**config.mk**
```make
export PLATFORM = ihp-sg13g2
export DESIGN_NAME = smu_cfg_loader
export DESIGN_NICKNAME = d
export VERILOG_FILES = /design/src/rtl/smu_pkg.sv /design/src/rtl/smu_cfg_shreg.sv /design/src/rtl/smu_cfg_loader.sv
export SDC_FILE = /design/constraint.sdc
export NUM_CORES = 1
export LEC_CHECK = 0
export BUFFER_PORTS_ARGS = -buffer_cell sg13g2_buf_2
export CAP_MARGIN = 20
export CORE_MARGIN = 17
export CORE_UTILIZATION = 50
export CTS_CLUSTER_SIZE = 5
export DETAILED_ROUTE_END_ITERATION = 10
export PLACE_DENSITY = 0.72
export SLEW_MARGIN = 30
export SYNTH_ARGS = -nofsm -noshare
export SYNTH_HDL_FRONTEND = slang
export SYNTH_HIERARCHICAL = 1
export SYNTH_SLANG_ARGS = --single-unit
```
**constraint.sdc**
```tcl
create_clock -name clk -period 3.4 [get_ports clk]
set_input_delay 0.17 -clock clk [delete_from_list [all_inputs] [get_ports clk]]
set_output_delay 0.17 -clock clk [all_outputs]
set_load 0.05 [all_outputs]
```
**src/rtl/smu_pkg.sv**
```systemverilog
// Shared types and sizing helpers for the SMU configuration loader.
package smu_pkg;

  typedef enum logic [1:0] {
    IDLE  = 2'd0,
    LOAD  = 2'd1,
    CHECK = 2'd2,
    ARMED = 2'd3
  } smu_cfg_state_e;

  // RegCmpSelect encodings; 2'b11 also means equality.
  localparam logic [1:0] CMP_EQ = 2'b00;
  localparam logic [1:0] CMP_LT = 2'b01;
  localparam logic [1:0] CMP_GT = 2'b10;

  function automatic int unsigned smu_clog2_min1(input int unsigned v);
    if (v <= 2) return 1;
    return $clog2(v);
  endfunction

  function automatic int unsigned smu_nseg(input int unsigned k, input int unsigned seg);
    return (k + seg - 1) / seg;
  endfunction

  function automatic int unsigned smu_cfg_w(input int unsigned n, input int unsigned k,
                                            input int unsigned seg);
    return smu_clog2_min1(smu_nseg(k, seg)) + 2 * seg + 2 + smu_clog2_min1(n);
  endfunction

endpackage

```
**src/rtl/smu_cfg_shreg.sv**
```systemverilog
// Indexed bit-capture register for the config shadow, with a running XOR of every
// accepted bit (including bits whose index lies beyond the stored width).
module smu_cfg_shreg #(
  parameter int unsigned W     = 8,
  parameter int unsigned IDX_W = 4
) (
  input  logic             clk,
  input  logic             rst,
  input  logic             clr,
  input  logic             we,
  input  logic [IDX_W-1:0] idx,
  input  logic             d,
  output logic [W-1:0]     q,
  output logic             par
);

  logic [W-1:0] q_d;

  always_comb begin
    q_d = q;
    if (we) begin
      for (int i = 0; i < W; i++) begin
        if (idx == IDX_W'(i)) q_d[i] = d;
      end
    end
  end

  always_ff @(posedge clk or posedge rst) begin
    if (rst) begin
      q   <= '0;
      par <= 1'b0;
    end else if (clr) begin
      q   <= '0;
      par <= 1'b0;
    end else if (we) begin
      q   <= q_d;
      par <= par ^ d;
    end
  end

endmodule

```
**src/rtl/smu_cfg_loader.sv**
```systemverilog
// Serial config loader for one SMU: captures a parity-protected frame, commits it
// atomically to the Reg* outputs, arms SmuEn and counts triggers while armed.
module smu_cfg_loader
  import smu_pkg::*;
#(
  parameter int unsigned N                = 2,
  parameter int unsigned K                = 4,
  parameter int unsigned SMU_SEGMENT_SIZE = 64,
  parameter int unsigned TRIG_CNT_W       = 8,
  localparam int unsigned SEG     = SMU_SEGMENT_SIZE,
  localparam int unsigned ST_W    = smu_clog2_min1(N),
  localparam int unsigned SEL_W   = smu_clog2_min1(smu_nseg(K, SMU_SEGMENT_SIZE)),
  localparam int unsigned CFG_W   = smu_cfg_w(N, K, SMU_SEGMENT_SIZE),
  localparam int unsigned FRAME_W = CFG_W + 1,
  localparam int unsigned CNT_W   = $clog2(FRAME_W + 1)
) (
  input  logic                  clk,
  input  logic                  rst,
  input  logic                  cfg_start,
  input  logic                  cfg_abort,
  input  logic                  cfg_valid,
  input  logic                  cfg_data,
  output logic                  cfg_ready,
  input  logic                  smu_trigger,
  output logic [SEL_W-1:0]      RegInpSel,
  output logic [SEG-1:0]        RegCmpMask,
  output logic [SEG-1:0]        RegCmp,
  output logic [1:0]            RegCmpSelect,
  output logic [ST_W-1:0]       RegFsmCmp,
  output logic                  SmuEn,
  output logic                  cfg_done,
  output logic                  cfg_err,
  output logic [TRIG_CNT_W-1:0] trig_count
);

  localparam int unsigned OFS_MASK = SEL_W;
  localparam int unsigned OFS_CMP  = SEL_W + SEG;
  localparam int unsigned OFS_CSEL = SEL_W + 2 * SEG;
  localparam int unsigned OFS_FSM  = SEL_W + 2 * SEG + 2;

  smu_cfg_state_e   state_q, state_d;
  logic [CNT_W-1:0] cnt_q;
  logic [CFG_W-1:0] shadow;
  logic             shadow_par;
  logic             enter_load;
  logic             accept;
  logic             last_bit;
  logic             par_ok;

  assign cfg_ready = (state_q == LOAD);
  assign last_bit  = (cnt_q == CNT_W'(FRAME_W - 1));
  assign par_ok    = ~shadow_par;

  smu_cfg_shreg #(
    .W     (CFG_W),
    .IDX_W (CNT_W)
  ) u_shreg (
    .clk (clk),
    .rst (rst),
    .clr (enter_load),
    .we  (accept),
    .idx (cnt_q),
    .d   (cfg_data),
    .q   (shadow),
    .par (shadow_par)
  );

  // Abort dominates start everywhere; both are ignored during the CHECK cycle.
  always_comb begin
    state_d    = state_q;
    enter_load = 1'b0;
    accept     = 1'b0;
    unique case (state_q)
      IDLE: begin
        if (cfg_start && !cfg_abort) begin
          state_d    = LOAD;
          enter_load = 1'b1;
        end
      end
      LOAD: begin
        if (cfg_abort) begin
          state_d = IDLE;
        end else if (cfg_start) begin
          enter_load = 1'b1;
        end else if (cfg_valid) begin
          accept = 1'b1;
          if (last_bit) state_d = CHECK;
        end
      end
      CHECK: begin
        state_d = par_ok ? ARMED : IDLE;
      end
      ARMED: begin
        if (cfg_abort) begin
          state_d = IDLE;
        end else if (cfg_start) begin
          state_d    = LOAD;
          enter_load = 1'b1;
        end
      end
      default: state_d = IDLE;
    endcase
  end

  always_ff @(posedge clk or posedge rst) begin
    if (rst) begin
      state_q      <= IDLE;
      cnt_q        <= '0;
      RegInpSel    <= '0;
      RegCmpMask   <= '0;
      RegCmp       <= '0;
      RegCmpSelect <= '0;
      RegFsmCmp    <= '0;
      SmuEn        <= 1'b0;
      cfg_done     <= 1'b0;
      cfg_err      <= 1'b0;
      trig_count   <= '0;
    end else begin
      state_q  <= state_d;
      SmuEn    <= (state_d == ARMED);
      cfg_done <= (state_d == ARMED);

      if (enter_load) begin
        cnt_q <= '0;
      end else if (accept) begin
        cnt_q <= cnt_q + 1'b1;
      end

      // Reg* only ever change here, so SmuEn never sees a partially loaded field.
      if (state_q == CHECK) begin
        if (par_ok) begin
          RegInpSel    <= shadow[0 +: SEL_W];
          RegCmpMask   <= shadow[OFS_MASK +: SEG];
          RegCmp       <= shadow[OFS_CMP +: SEG];
          RegCmpSelect <= shadow[OFS_CSEL +: 2];
          RegFsmCmp    <= shadow[OFS_FSM +: ST_W];
        end else begin
          cfg_err <= 1'b1;
        end
      end

      if (enter_load) begin
        cfg_err    <= 1'b0;
        trig_count <= '0;
      end else if (state_q == ARMED && smu_trigger && trig_count != '1) begin
        trig_count <= trig_count + 1'b1;
      end
    end
  end

endmodule

```
# After elaboration in Yosys (flattened, before gate mapping)
# Cells that the tools add are included.
# word_totals
output_inout_bits	144
input_bits	7
ff_bits	285
# op_classes
addsub	2
mux	160
bitwise	2
reduce_logical	277
eq_ne	137
# ops
op	count
$eq A8 B7 Y1 const B	64
$reduce_bool A2 Y1	136
$reduce_and A2 Y1	134
$mux W132	2
$eq A8 B6 Y1 const B	32
$mux W1	144
$eq A8 B5 Y1 const B	16
$eq A8 B4 Y1 const B	8
$eq A8 B8 Y1 const B	5
$eq A8 B3 Y1 const B	4
$mux W8	4
$add A8 B1 Y8 const B	2
$eq A8 B2 Y1 const B	2
$mux W2	8
$eq A8 B1 Y1 const B	1
$logic_not A8 Y1	1
$ne A8 B8 Y1 const B	1
$pmux W2 S4	1
$eq A2 B2 Y1 const B	3
$logic_and A1 B1 Y1	3
$eq A2 B1 Y1 const B	1
$logic_not A2 Y1	1
$pmux W1 S2	1
$reduce_or A2 Y1	1
3 further kinds	3

# Longest topological paths before layout
# Gate-level depths: netlist (run 1).
# depth
word_depth	7
ltp_mapped	11
ltp_nobuf	6

# Modules after synthesis
# The synthesis (run 1) kept the hierarchy.
# by_module_without_submodules
mod	n_inst	area_per_inst_um2	cells_each	seq_area_each_um2
smu_cfg_shreg	1	11956.9	684	6515.5
smu_cfg_loader	1	11055.1	397	7446.3

# Worst setup path after synthesis (run 1)
# OpenSTA, ideal clock, no wires.
# synth_timing
kind	register -> register
startpoint	register state_q[1]
endpoint	register u_shreg.q[36]
setup_time_ns	0.126
period_less_slack_ns	1.439
required_time_ns	3.274
path_slack_ns	1.961
t_arrival_ns	1.313
n_path_buf	5
stages_incl_launch_ff	12
path_cell_list	dfrbpq_1 buf_16 nand3b_1 buf_4 nor3_1 buf_8 nand3b_1 buf_1 or2_2 buf_2 o21ai_1 a21oi_1
# synth_lines
element	line_no	text
from (decl)	smu_cfg_loader.sv:41	smu_cfg_state_e state_q, state_d;
from (signal assigned)	smu_cfg_loader.sv:119	state_q <= state_d;
$eq A2 B1 Y1	smu_cfg_loader.sv:73	unique case (state_q)
$mux W1	smu_cfg_loader.sv:73	
named net accept	smu_cfg_loader.sv:46	logic accept;
$reduce_bool A2 Y1 (no line)	--	
$reduce_and A2 Y1 (no line)	--	
to (signal assigned)	smu_cfg_shreg.sv:36	q <= q_d;
to (decl)	smu_cfg_shreg.sv:13	output logic [W-1:0] q,
# The timed path passes the listed nets, and every way through them passes these cells.
# A chain may end at the register's enable or synchronous reset.

# Worst setup path after layout (run 1)
# layout_timing
startpoint	register state_q[1]
endpoint	register u_shreg.q[61]
# Same word-level chain as after synthesis.

==> results_dict.tcl, run 1 <==
set metrics [dict create \
    cts-root-buf "buf_8" \
    synthTopCellsByCount "dfrbpq_1, mux2_1, a21oi_1" \
    htreeDepth 4 \
    slew_violations 0 \
    portBuffers 150 \
    min_period_ns 1.87 \
    critPathSlowestCell "or2_1" \
    fmax_ghz 0.535 \
    vdd_ir_drop_max_mv 5.85 \
    clk_pin_slew_ns 0.02 \
    drtIter0Drc 603 \
    synth_top_area_share_pct 60.7 \
    synthTopCellsByArea "dfrbpq_1, mux2_1, a21oi_1, nand3_1, o21ai_1" \
    numClockSinks 285 \
    tapCellCount 0 \
    skew_ns 0.0282 \
    drv_cap 0 \
    end_kind "flip-flop" \
    seqPwrFrac_pct 48.6 \
    dieArea_um2 61800 \
    final_hold_viol_count 0 \
    yosys_most_used_dff "dfrbpq_1" \
    cts_tree "built" \
    wire_per_inst_um 36.2 \
    drv_fanout 1 \
    insertion_delay_ns 0.40 \
    avgViaCountPerCell 6.97 \
    drc 0 \
    internal_power_mw 8.00 \
    netlist_area_um2 23000 \
    ant_nets 0 \
    grt_pass1_wl_um 74000 \
    grt_max_degree 17 \
    row_count 56 \
    worstMarginPinSlew_ns 0.462 \
    p_comb_share_pct 1.3 \
    violations "max-fanout violations" \
    numCtsBuffers 74 \
    regToRegStartpoint "state_q[1]$_DFF_PP0_" \
    drive_gt1_share_pct 20.1 \
    antenna_found_initial 0 \
    syn_avg_cell_area_um2 21.3 \
    critPathMaxFanout 8 \
    hold_path.class "input port to flip-flop" \
    fin_tns_setup_ns 0 \
    drt-metal2-wl_um 24500 \
    core-area_um2 45300 \
    leakage_nw 1330 \
    min-delay-start "cfg_valid" \
    start_util_pct 50.8 \
    slew_headroom_pct 81.6 \
    track_usage_pct 10.4 \
    dr.pass1.iters 5 \
    die_x_um 249 \
    power_density_nw_per_um2 335 \
    switchingPower_mw 1.37 \
    crit_start "state_q[1]$_DFF_PP0_" \
    die_height_um 249 \
    grt_setup_unrepaired "false" \
    num_vias 9513 \
    cp_cell_sequence "nand3b_1, nor3_1, buf_1, nand3_1, or2_1, o21ai_1, a21oi_1" \
    fin_ws_ns 1.53 \
    setup_viol 0 \
    grt-ovfl-total 0 \
    synthCells 1081 \
    route.metal3.wl_um 22800 \
    yosysUniqueCellTypes 35 \
    wl_um 49400 \
    arrival_ns 2.11 \
    sw_frac_of_total_pct 14.6 \
    synth_nets 1088 \
    status "complete, but fails checks" \
    yosysWarnings 4 \
    gp_congestion 0.498 \
    dr_wl_metal4_um 2070 \
    pre_cts_ws_ns 1.57 \
    grt_pass1_vias 9801 \
    nets 1367 \
    synth-seq-cells 285 \
    fin_crit_sh_pct 55.0 \
    io_pins 151 \
    cp_slowest_stage_delay_ns 0.34 \
    worstPathRequired_ns 3.65 \
    critPathKind "flip-flop to flip-flop" \
    synth_top_cell_by_area "dfrbpq_1" \
    synth_seq_area_share_pct 60.7 \
    dp_hpwl_um 34900 \
    pwr-share-clk_pct 50.1 \
    syn_to_final_growth_pct 21.4 \
    maxUsedRoutingLayer "Metal5" \
    antenna_cells 0 \
    startpoint_type "flip-flop" \
    synth_most_common_cell "dfrbpq_1" \
    clock_path_buffers 3 \
]
==> worst max-delay path: cells and delay by family (launching register included) <==
kind / cells / cell delay [ns]
AO/OA/AOI/OAI: 2 / 0.34
buffers and inverters: 1 / 0.22
flip-flops: 1 / 0.17
AND/OR/NAND/NOR: 4 / 1.01
==> registers in the layout (all words and copies together) (netlist names), 2 cells and up <==
register,count
RegCmpSelect,2
u_shreg/q,132
RegCmpMask,64
RegCmp,64
trig_count,8
state_q,2
cnt_q,8
==> cell usage in the layout (no fill, tap or decap), types with 5 or more instances in the layout <==
cell | netlist | final
nor3_1 | 5 | 5
a21oi_1 | 127 | 127
nor2b_1 | 23 | 23
buf_16 | 1 | 80
buf_1 | 30 | 150
o21ai_1 | 121 | 121
nand4_1 | 6 | 6
nand3b_1 | 6 | 6
nand2_1 | 22 | 22
nand2b_1 | 6 | 6
inv_1 | 11 | 11
nor3_2 | 6 | 6
nor2_2 | 18 | 18
nand3_1 | 123 | 123
nor2_1 | 16 | 16
or2_1 | 18 | 18
buf_2 | 37 | 154
mux2_1 | 150 | 150
dfrbpq_1 | 285 | 285
==> through the flow <==
stage	utilization, %	power [mW]	hold WS, ns	std cells	area, µm²
2_1_floorplan	-	4.69	0.285	1081	23000
3_3_place_gp	53.5	4.70	0.280	1280	24200
3_5_place_dp	53.5	4.70	0.284	1280	24200
4_1_cts	61.5	9.37	0.0163	1361	27900
5_1_grt	61.7	9.53	0.00734	1365	27900
6_report	61.7	9.37	0.0664	1365	27900
==> layer usage <==
metal,GRT usage (%),vias to the layer above
Metal5,0,-
Metal2,25.1,4591
Metal3,17.2,296
Metal4,0.309,4
Metal1,-,4622
==> power by group through the flow <==
stage / Combinational [mW] / Clock (mW) / Sequential, mW
final: 0.123 / 4.70 / 4.55
after global routing: 0.134 / 4.85 / 4.55
after CTS: 0.118 / 4.70 / 4.55
after detailed placement: 0.117 / 0 / 4.58
after global placement: 0.115 / 0 / 4.58
after floorplan: 0.0783 / 0 / 4.61
==> final cells by class <==
type                            instances  area (µm²)
Inverter                               11        59.9
Sequential cell                       285       14000
Multi-Input combinational cell        680        7720
Clock buffer                           81        3650
Fill cell                            2073       17400
Timing Repair Buffer                  308        2550
==> cell families after synthesis <==
family | share of synthesized area [%]
flops | 60.7
xor+xnor | 0.378
simple gates | 11.3
buf+inv | 5.79
mux | 11.8
compound gates | 10.0
==> path summary, 6_finish.rpt <==
kind,end,slack (ns),cells after the start
worst min register to register,cfg_err$_DFFE_PP0P_,0.30,2
min in group asynchronous,RegCmp[0]$_DFFE_PP0P_,0.15,2
worst max register to register,u_shreg/q[61]$_DFFE_PP0P_,1.53,7
max in group asynchronous,RegCmpMask[17]$_DFFE_PP0P_,2.22,6
worst min-delay path,cnt_q[1]$_DFFE_PP0P_,0.07,4
worst max-delay path,u_shreg/q[61]$_DFFE_PP0P_,1.53,7
==> what timing repair did <==
item | CTS | global route
hold buffers | 0 | 4
setup buffers | 0 | 0
endpoints found under the setup margin | 0 | 0
gates resized for setup | 0 | 0
endpoints found under the hold margin | 0 | 4
(Power assumes the default switching activity.)
==> run 2, diff against run 1 <==
==> constraint.sdc (replaced) <==
create_clock -name clk -period 1.9 [get_ports clk]
set_input_delay 0.095 -clock clk [delete_from_list [all_inputs] [get_ports clk]]
set_output_delay 0.095 -clock clk [all_outputs]
set_load 0.05 [all_outputs]
==> run 2 against run 1 <==
  * Sequential share of layout area decreased by 0.42 points
  * Final area rose by 0.86%
  * Critical path type unchanged
  * Maximum frequency increased by 13%
  * The run still ends with max-fanout violations unresolved
  * Largest cell class unchanged
==> results_dict.tcl, run 2 (synthesis gave the netlist of run 1 again) <==
set metrics [dict create \
    status "complete, but fails checks" \
    violations "max-fanout violations" \
    start_util_pct 50.8 \
    regMostFlops "u_shreg/q" \
    grt.metal4_usage_pct 0.485 \
    hold_path.class "input port to flip-flop" \
    drv_fanout 1 \
    grt_use_metal3_pct 17.4 \
    end_kind "flip-flop" \
    wire_per_inst_um 37.0 \
    portBuffers 150 \
    cts_setup_buffers 0 \
    drive_gt1_share_pct 20.7 \
    die_height_um 249 \
    final_hold_viol_count 0 \
    leakage_nw 1320 \
    grt_use_metal2_pct 26.0 \
    cp_cell_sequence "nand3b_1, nor3_1, buf_1, nand3_1, nor2_2, nand3_1, a21oi_1" \
    core-area_um2 45300 \
    startpoint_type "flip-flop" \
    crit_path_frequent_cell "nand3_1" \
    vdd_ir_drop_max_mv 8.05 \
    track_usage_pct 10.7 \
    htreeDepth 4 \
    avgViaCountPerCell 7.02 \
    final_cell_mix "dfrbpq_1, buf_2, buf_1" \
    setup_viol 0 \
    dp_hpwl_um 35900 \
    drtIter0Drc 744 \
    power_density_nw_per_um2 597 \
    cts_tree "built" \
    io_pins 151 \
    critPathSlowestCell "nor2_2" \
    skew_ns 0.00839 \
    grt_max_degree 17 \
    cts-root-buf "buf_8" \
    slew_headroom_pct 83.4 \
    grt_setup_unrepaired "false" \
    numClockSinks 285 \
    cts_hold_buf 5 \
    min_period_ns 1.66 \
    regToRegStartpoint "state_q[1]$_DFF_PP0_" \
    num_vias 9720 \
    fmax_ghz 0.603 \
    nets 1386 \
    largest_register_ffs 132 \
    antenna_cells 0 \
    critPathKind "flip-flop to flip-flop" \
    cp_slowest_stage_delay_ns 0.35 \
    tapCellCount 0 \
    antenna_found_initial 0 \
    clock_path_buffers 3 \
    dr.pass1.iters 5 \
    crit_start "state_q[1]$_DFF_PP0_" \
    worstMarginPinSlew_ns 0.417 \
    dieArea_um2 61800 \
    top_usage_layer "Metal2" \
    fin_tns_setup_ns 0 \
    grt_pass1_vias 9913 \
    drc 0 \
    fin_crit_sh_pct 87.3 \
    die_x_um 249 \
    wl_um 51200 \
    arrival_ns 1.90 \
    numCtsBuffers 74 \
    final_common_cell "dfrbpq_1" \
    pre_cts_ws_ns 0.373 \
    gp_congestion 0.516 \
    top_regs "u_shreg/q x132, RegCmpMask x64, RegCmp x64" \
    ctsResizeCount 0 \
    grt-ovfl-total 0 \
    critPathMaxFanout 8 \
    syn_to_final_growth_pct 22.5 \
    row_count 56 \
    fin_ws_ns 0.242 \
    grt_pass1_wl_um 75900 \
    insertion_delay_ns 0.39 \
    drv_cap 0 \
    worstPathRequired_ns 2.14 \
    clk_pin_slew_ns 0.02 \
    ant_nets 0 \
    slew_violations 0 \
    min-delay-start "smu_trigger" \
]
[run 2: cell types whose count changed in the layout (fill, tap and decap cells not counted)]
cell	change
dlygate4sd3_1	+1
buf_2	+5
inv_1	-2
buf_4	+2
buf_1	+7
inv_2	+2
buf_8	+4
[run 2: final timing paths]
path                                         endpoint  slack [ns]  cells after the start
setup reg to reg           u_shreg/q[117]$_DFFE_PP0P_        0.24                      7
setup / recovery           u_shreg/q[117]$_DFFE_PP0P_        0.24                      7
hold reg to reg                   cfg_err$_DFFE_PP0P_        0.28                      2
hold / removal              trig_count[2]$_DFFE_PP0P_        0.03                      4
max in group asynchronous    u_shreg/q[9]$_DFFE_PP0P_        0.89                      5
min in group asynchronous   u_shreg/q[87]$_DFFE_PP0P_        0.40                      3
[run 2: report_power, final]
group	internal, mW	switching [mW]
Sequential	8.14	0.00528
Combinational	0.0564	0.175
Clock	6.13	2.30
Total	14.3	2.48
[run 2: cell type report]
class / count / area (µm²)
clock buffer: 81 / 3650
fill: 2078 / 17100
inverter: 11 / 63.5
multi-input combinational: 680 / 7720
sequential: 285 / 14000
timing repair buffer: 327 / 2790
[run 2: metrics by stage]
| step | std cells | power, mW | hold slack [ns] | cell area, µm² | util [%] |
|---|---|---|---|---|---|
| after floorplan | 1081 | 8.36 | 0.241 | 23000 | - |
| after global placement | 1298 | 8.42 | 0.272 | 24400 | 54.0 |
| after detailed placement | 1298 | 8.42 | 0.280 | 24400 | 54.0 |
| after CTS | 1384 | 16.8 | 0.00563 | 28200 | 62.2 |
| after global routing | 1384 | 17.1 | 0.0141 | 28200 | 62.2 |
| final | 1384 | 16.8 | 0.0299 | 28200 | 62.2 |
[run 2: metal layers]
layer   wire [µm]  part of all wire (%)  up-vias
Metal1          -                     -     4668
Metal4       2470                   4.8       14
Metal3      23300                    45      377
Metal5         55                  0.11        -
Metal2      25400                    50     4661
[run 2: critical path: cells and delay by family (launching register included)]
family	cells	cell delay (ns)
flip-flops	1	0.17
AO/OA/AOI/OAI	1	0.14
buffers and inverters	1	0.20
AND/OR/NAND/NOR	5	1.01
==> run 3, diff against run 2 <==
--- a/config.mk
+++ b/config.mk
@@ -5,13 +5,12 @@
 export SDC_FILE = /design/constraint.sdc
 export NUM_CORES = 1
 export LEC_CHECK = 0
-export BUFFER_PORTS_ARGS = -buffer_cell sg13g2_buf_2
 export CAP_MARGIN = 20
 export CORE_MARGIN = 17
-export CORE_UTILIZATION = 50
+export CORE_UTILIZATION = 40
 export CTS_CLUSTER_SIZE = 5
 export DETAILED_ROUTE_END_ITERATION = 10
-export PLACE_DENSITY = 0.72
+export DONT_BUFFER_PORTS = 1
 export SLEW_MARGIN = 30
 export SYNTH_ARGS = -nofsm -noshare
 export SYNTH_HDL_FRONTEND = slang
==> run 3 against run 2 <==
  * The run still ends with max-fanout violations unresolved
  * Critical endpoint is now u_shreg/q[21]$_DFFE_PP0P_
  * Core utilization fell by 13 points
  * Final area down 1.5%
  * Via count decreased by 3.6%
  * Non-clock buffer count down 84
  * Maximum frequency down 10%
  * Routed wire length is 2.3% higher
  * Final cell count decreased by 6.1%
  * Sequential share of layout area up 0.75 points
  * Power is essentially flat
==> results_dict.tcl, run 3 (synthesis gave the netlist of run 1 again) <==
set metrics [dict create \
    io_pins 151 \
    sw_frac_of_total_pct 14.8 \
    slew_headroom_pct 81.9 \
    dieArea_um2 75000 \
    grt-ovfl-total 0 \
    fmax_ghz 0.540 \
    r2r-end "u_shreg/q[21]$_DFFE_PP0P_" \
    dr.pass1.iters 4 \
    worstPathRequired_ns 2.17 \
    regToRegStartpoint "state_q[1]$_DFF_PP0_" \
    r2r_slack_ns 0.05 \
    clk_pin_slew_ns 0.02 \
    antenna_found_initial 0 \
    cp_slowest_stage_delay_ns 0.38 \
    pwr-share-clk_pct 50.2 \
    multi_input_area_um2 7730 \
    insertion_delay_ns 0.39 \
    drtIter0Drc 532 \
    end_kind "flip-flop" \
    power_density_nw_per_um2 606 \
    cp_cell_sequence "buf_1, nor2b_2, nor3_2, buf_4, buf_2, buf_1, a21oi_1, dlygate4sd3_1" \
    dr_wl_metal4_um 2220 \
    fin_ws_ns 0.0493 \
    nets 1302 \
    vdd_ir_drop_max_mv 9.89 \
    drc 0 \
    largest_register_ffs 132 \
    critPathMaxFanout 8 \
    whs_endpoint "u_shreg/q[72]$_DFFE_PP0P_" \
    ant_nets 0 \
    clock_path_buffers 3 \
    pre_cts_ws_ns 0.320 \
    die_height_um 274 \
    critPathSlowestCell "dlygate4sd3_1" \
    grt_pass1_vias 9286 \
    status "complete, but fails checks" \
    path_buf_inv 5 \
    route.metal3.wl_um 24300 \
    hold_depth 2 \
    htreeDepth 4 \
    maxUsedRoutingLayer "Metal5" \
    fin_tns_setup_ns 0 \
    dpl_cell_area_um2 23000 \
    arrival_ns 2.12 \
    portBuffers 0 \
    final_hold_viol_count 0 \
    numCtsBuffers 74 \
    p_comb_share_pct 1.4 \
    crit_path_frequent_cell "buf_1" \
    wl_um 52400 \
    grt_setup_unrepaired "true" \
    top_regs "u_shreg/q x132, RegCmpMask x64, RegCmp x64" \
    cts_tree "built" \
    critPathTopFamily "buffers and inverters" \
    num_vias 9372 \
    seqPwrFrac_pct 48.4 \
    row_count 62 \
    final_common_cell "dfrbpq_1" \
    final_cell_mix "dfrbpq_1, buf_1, mux2_1" \
    fin_crit_sh_pct 97.4 \
    dp_cells 1130 \
    wire_per_inst_um 40.3 \
    min_period_ns 1.85 \
    skew_ns 0.00609 \
    drv_cap 0 \
    start_util_pct 41.0 \
    core-area_um2 56100 \
    min-delay-start "cfg_data" \
    dp_hpwl_um 35800 \
    antenna_cells 0 \
    stdcell_area_um2 27800 \
    avgViaCountPerCell 7.21 \
    violations "max-fanout violations" \
    fill_cells 2942 \
    drv_fanout 1 \
    drt-metal2-wl_um 25800 \
    tapCellCount 0 \
    numClockSinks 285 \
    leakage_nw 2010 \
    track_usage_pct 8.82 \
    internal_power_mw 14.3 \
    slew_violations 0 \
    startpoint_type "flip-flop" \
    fin_cells 1300 \
    worstMarginPinSlew_ns 0.454 \
    switchingPower_mw 2.48 \
    critPathKind "flip-flop to flip-flop" \
    regArea_um2 14000 \
    setup_viol 0 \
    rr_worst_depth 8 \
    regMostFlops "u_shreg/q" \
    syn_to_final_growth_pct 20.6 \
    gp_congestion 0.499 \
    grt_pass1_wl_um 75400 \
    cts-root-buf "buf_8" \
    die_x_um 274 \
    hold_path.class "input port to flip-flop" \
    drive_gt1_share_pct 12.0 \
    grt_max_degree 89 \
]
## run 3: final cells by class
| class | instances | share of cell area, % |
|---|---|---|
| Clock buffer | 81 | 13.2 |
| Inverter | 11 | 0.229 |
| Multi-Input combinational cell | 680 | 27.8 |
| Sequential cell | 285 | 50.3 |
| Timing Repair Buffer | 243 | 8.50 |
## run 3: timing repair
item / CTS / global route
gates resized for setup: 0 / 4
setup buffers: 0 / 38
setup endpoints to repair: 0 / 27
hold buffers: 36 / 0
endpoints found under the hold margin: 136 / 0
## run 3: worst max path at each step
stage / cells after the start / startpoint / slack, ns / to
finish: 8 / state_q[1]$_DFF_PP0_ / 0.05 / u_shreg/q[21]$_DFFE_PP0P_
global route: 8 / state_q[1]$_DFF_PP0_ / -0.06 / u_shreg/q[21]$_DFFE_PP0P_
CTS: 3 / cfg_data / 0.009 / u_shreg/q[64]$_DFFE_PP0P_
detailed placement: 8 / state_q[1]$_DFF_PP0_ / 0.32 / u_shreg/q[50]$_DFFE_PP0P_
global placement: 8 / state_q[1]$_DFF_PP0_ / 0.35 / u_shreg/q[54]$_DFFE_PP0P_
floorplan: 1 / rst / 0.28 / RegCmpMask[0]$_DFFE_PP0P_
## run 3: per-stage QoR
| stage | hold slack (ns) | util [%] | total power [mW] |
|---|---|---|---|
| 6_report | 0.00604 | 49.5 | 16.8 |
| 5_1_grt | 0.00187 | 49.5 | 17.1 |
| 4_1_cts | 0.00133 | 48.5 | 16.8 |
| 3_5_place_dp | 0.268 | 40.9 | 8.39 |
| 3_3_place_gp | 0.262 | 40.9 | 8.39 |
| 2_1_floorplan | 0.241 | - | 8.36 |
## run 3: power by group through the flow
| stage | Combinational, mW | Clock [mW] | Sequential [mW] |
|---|---|---|---|
| 5_1_grt | 0.249 | 8.73 | 8.14 |
| 3_5_place_dp | 0.192 | 0 | 8.20 |
| 3_3_place_gp | 0.191 | 0 | 8.20 |
| 4_1_cts | 0.220 | 8.46 | 8.14 |
| 2_1_floorplan | 0.140 | 0 | 8.22 |
| 6_report | 0.230 | 8.44 | 8.15 |
## run 3: worst reg2reg max path: stages (launching register included)
cell	delay, ns
dfrbpq_1	0.17
buf_1	0.14
nor2b_2	0.14
nor3_2	0.28
buf_4	0.24
buf_2	0.14
buf_1	0.17
a21oi_1	0.06
dlygate4sd3_1	0.38
## run 3: layer usage
| metal | global-route usage, % | up-vias |
|---|---|---|
| Metal3 | 14.7 | 346 |
| Metal1 | - | 4496 |
| Metal2 | 21.0 | 4523 |
| Metal4 | 0.232 | 7 |
| Metal5 | 0 | - |
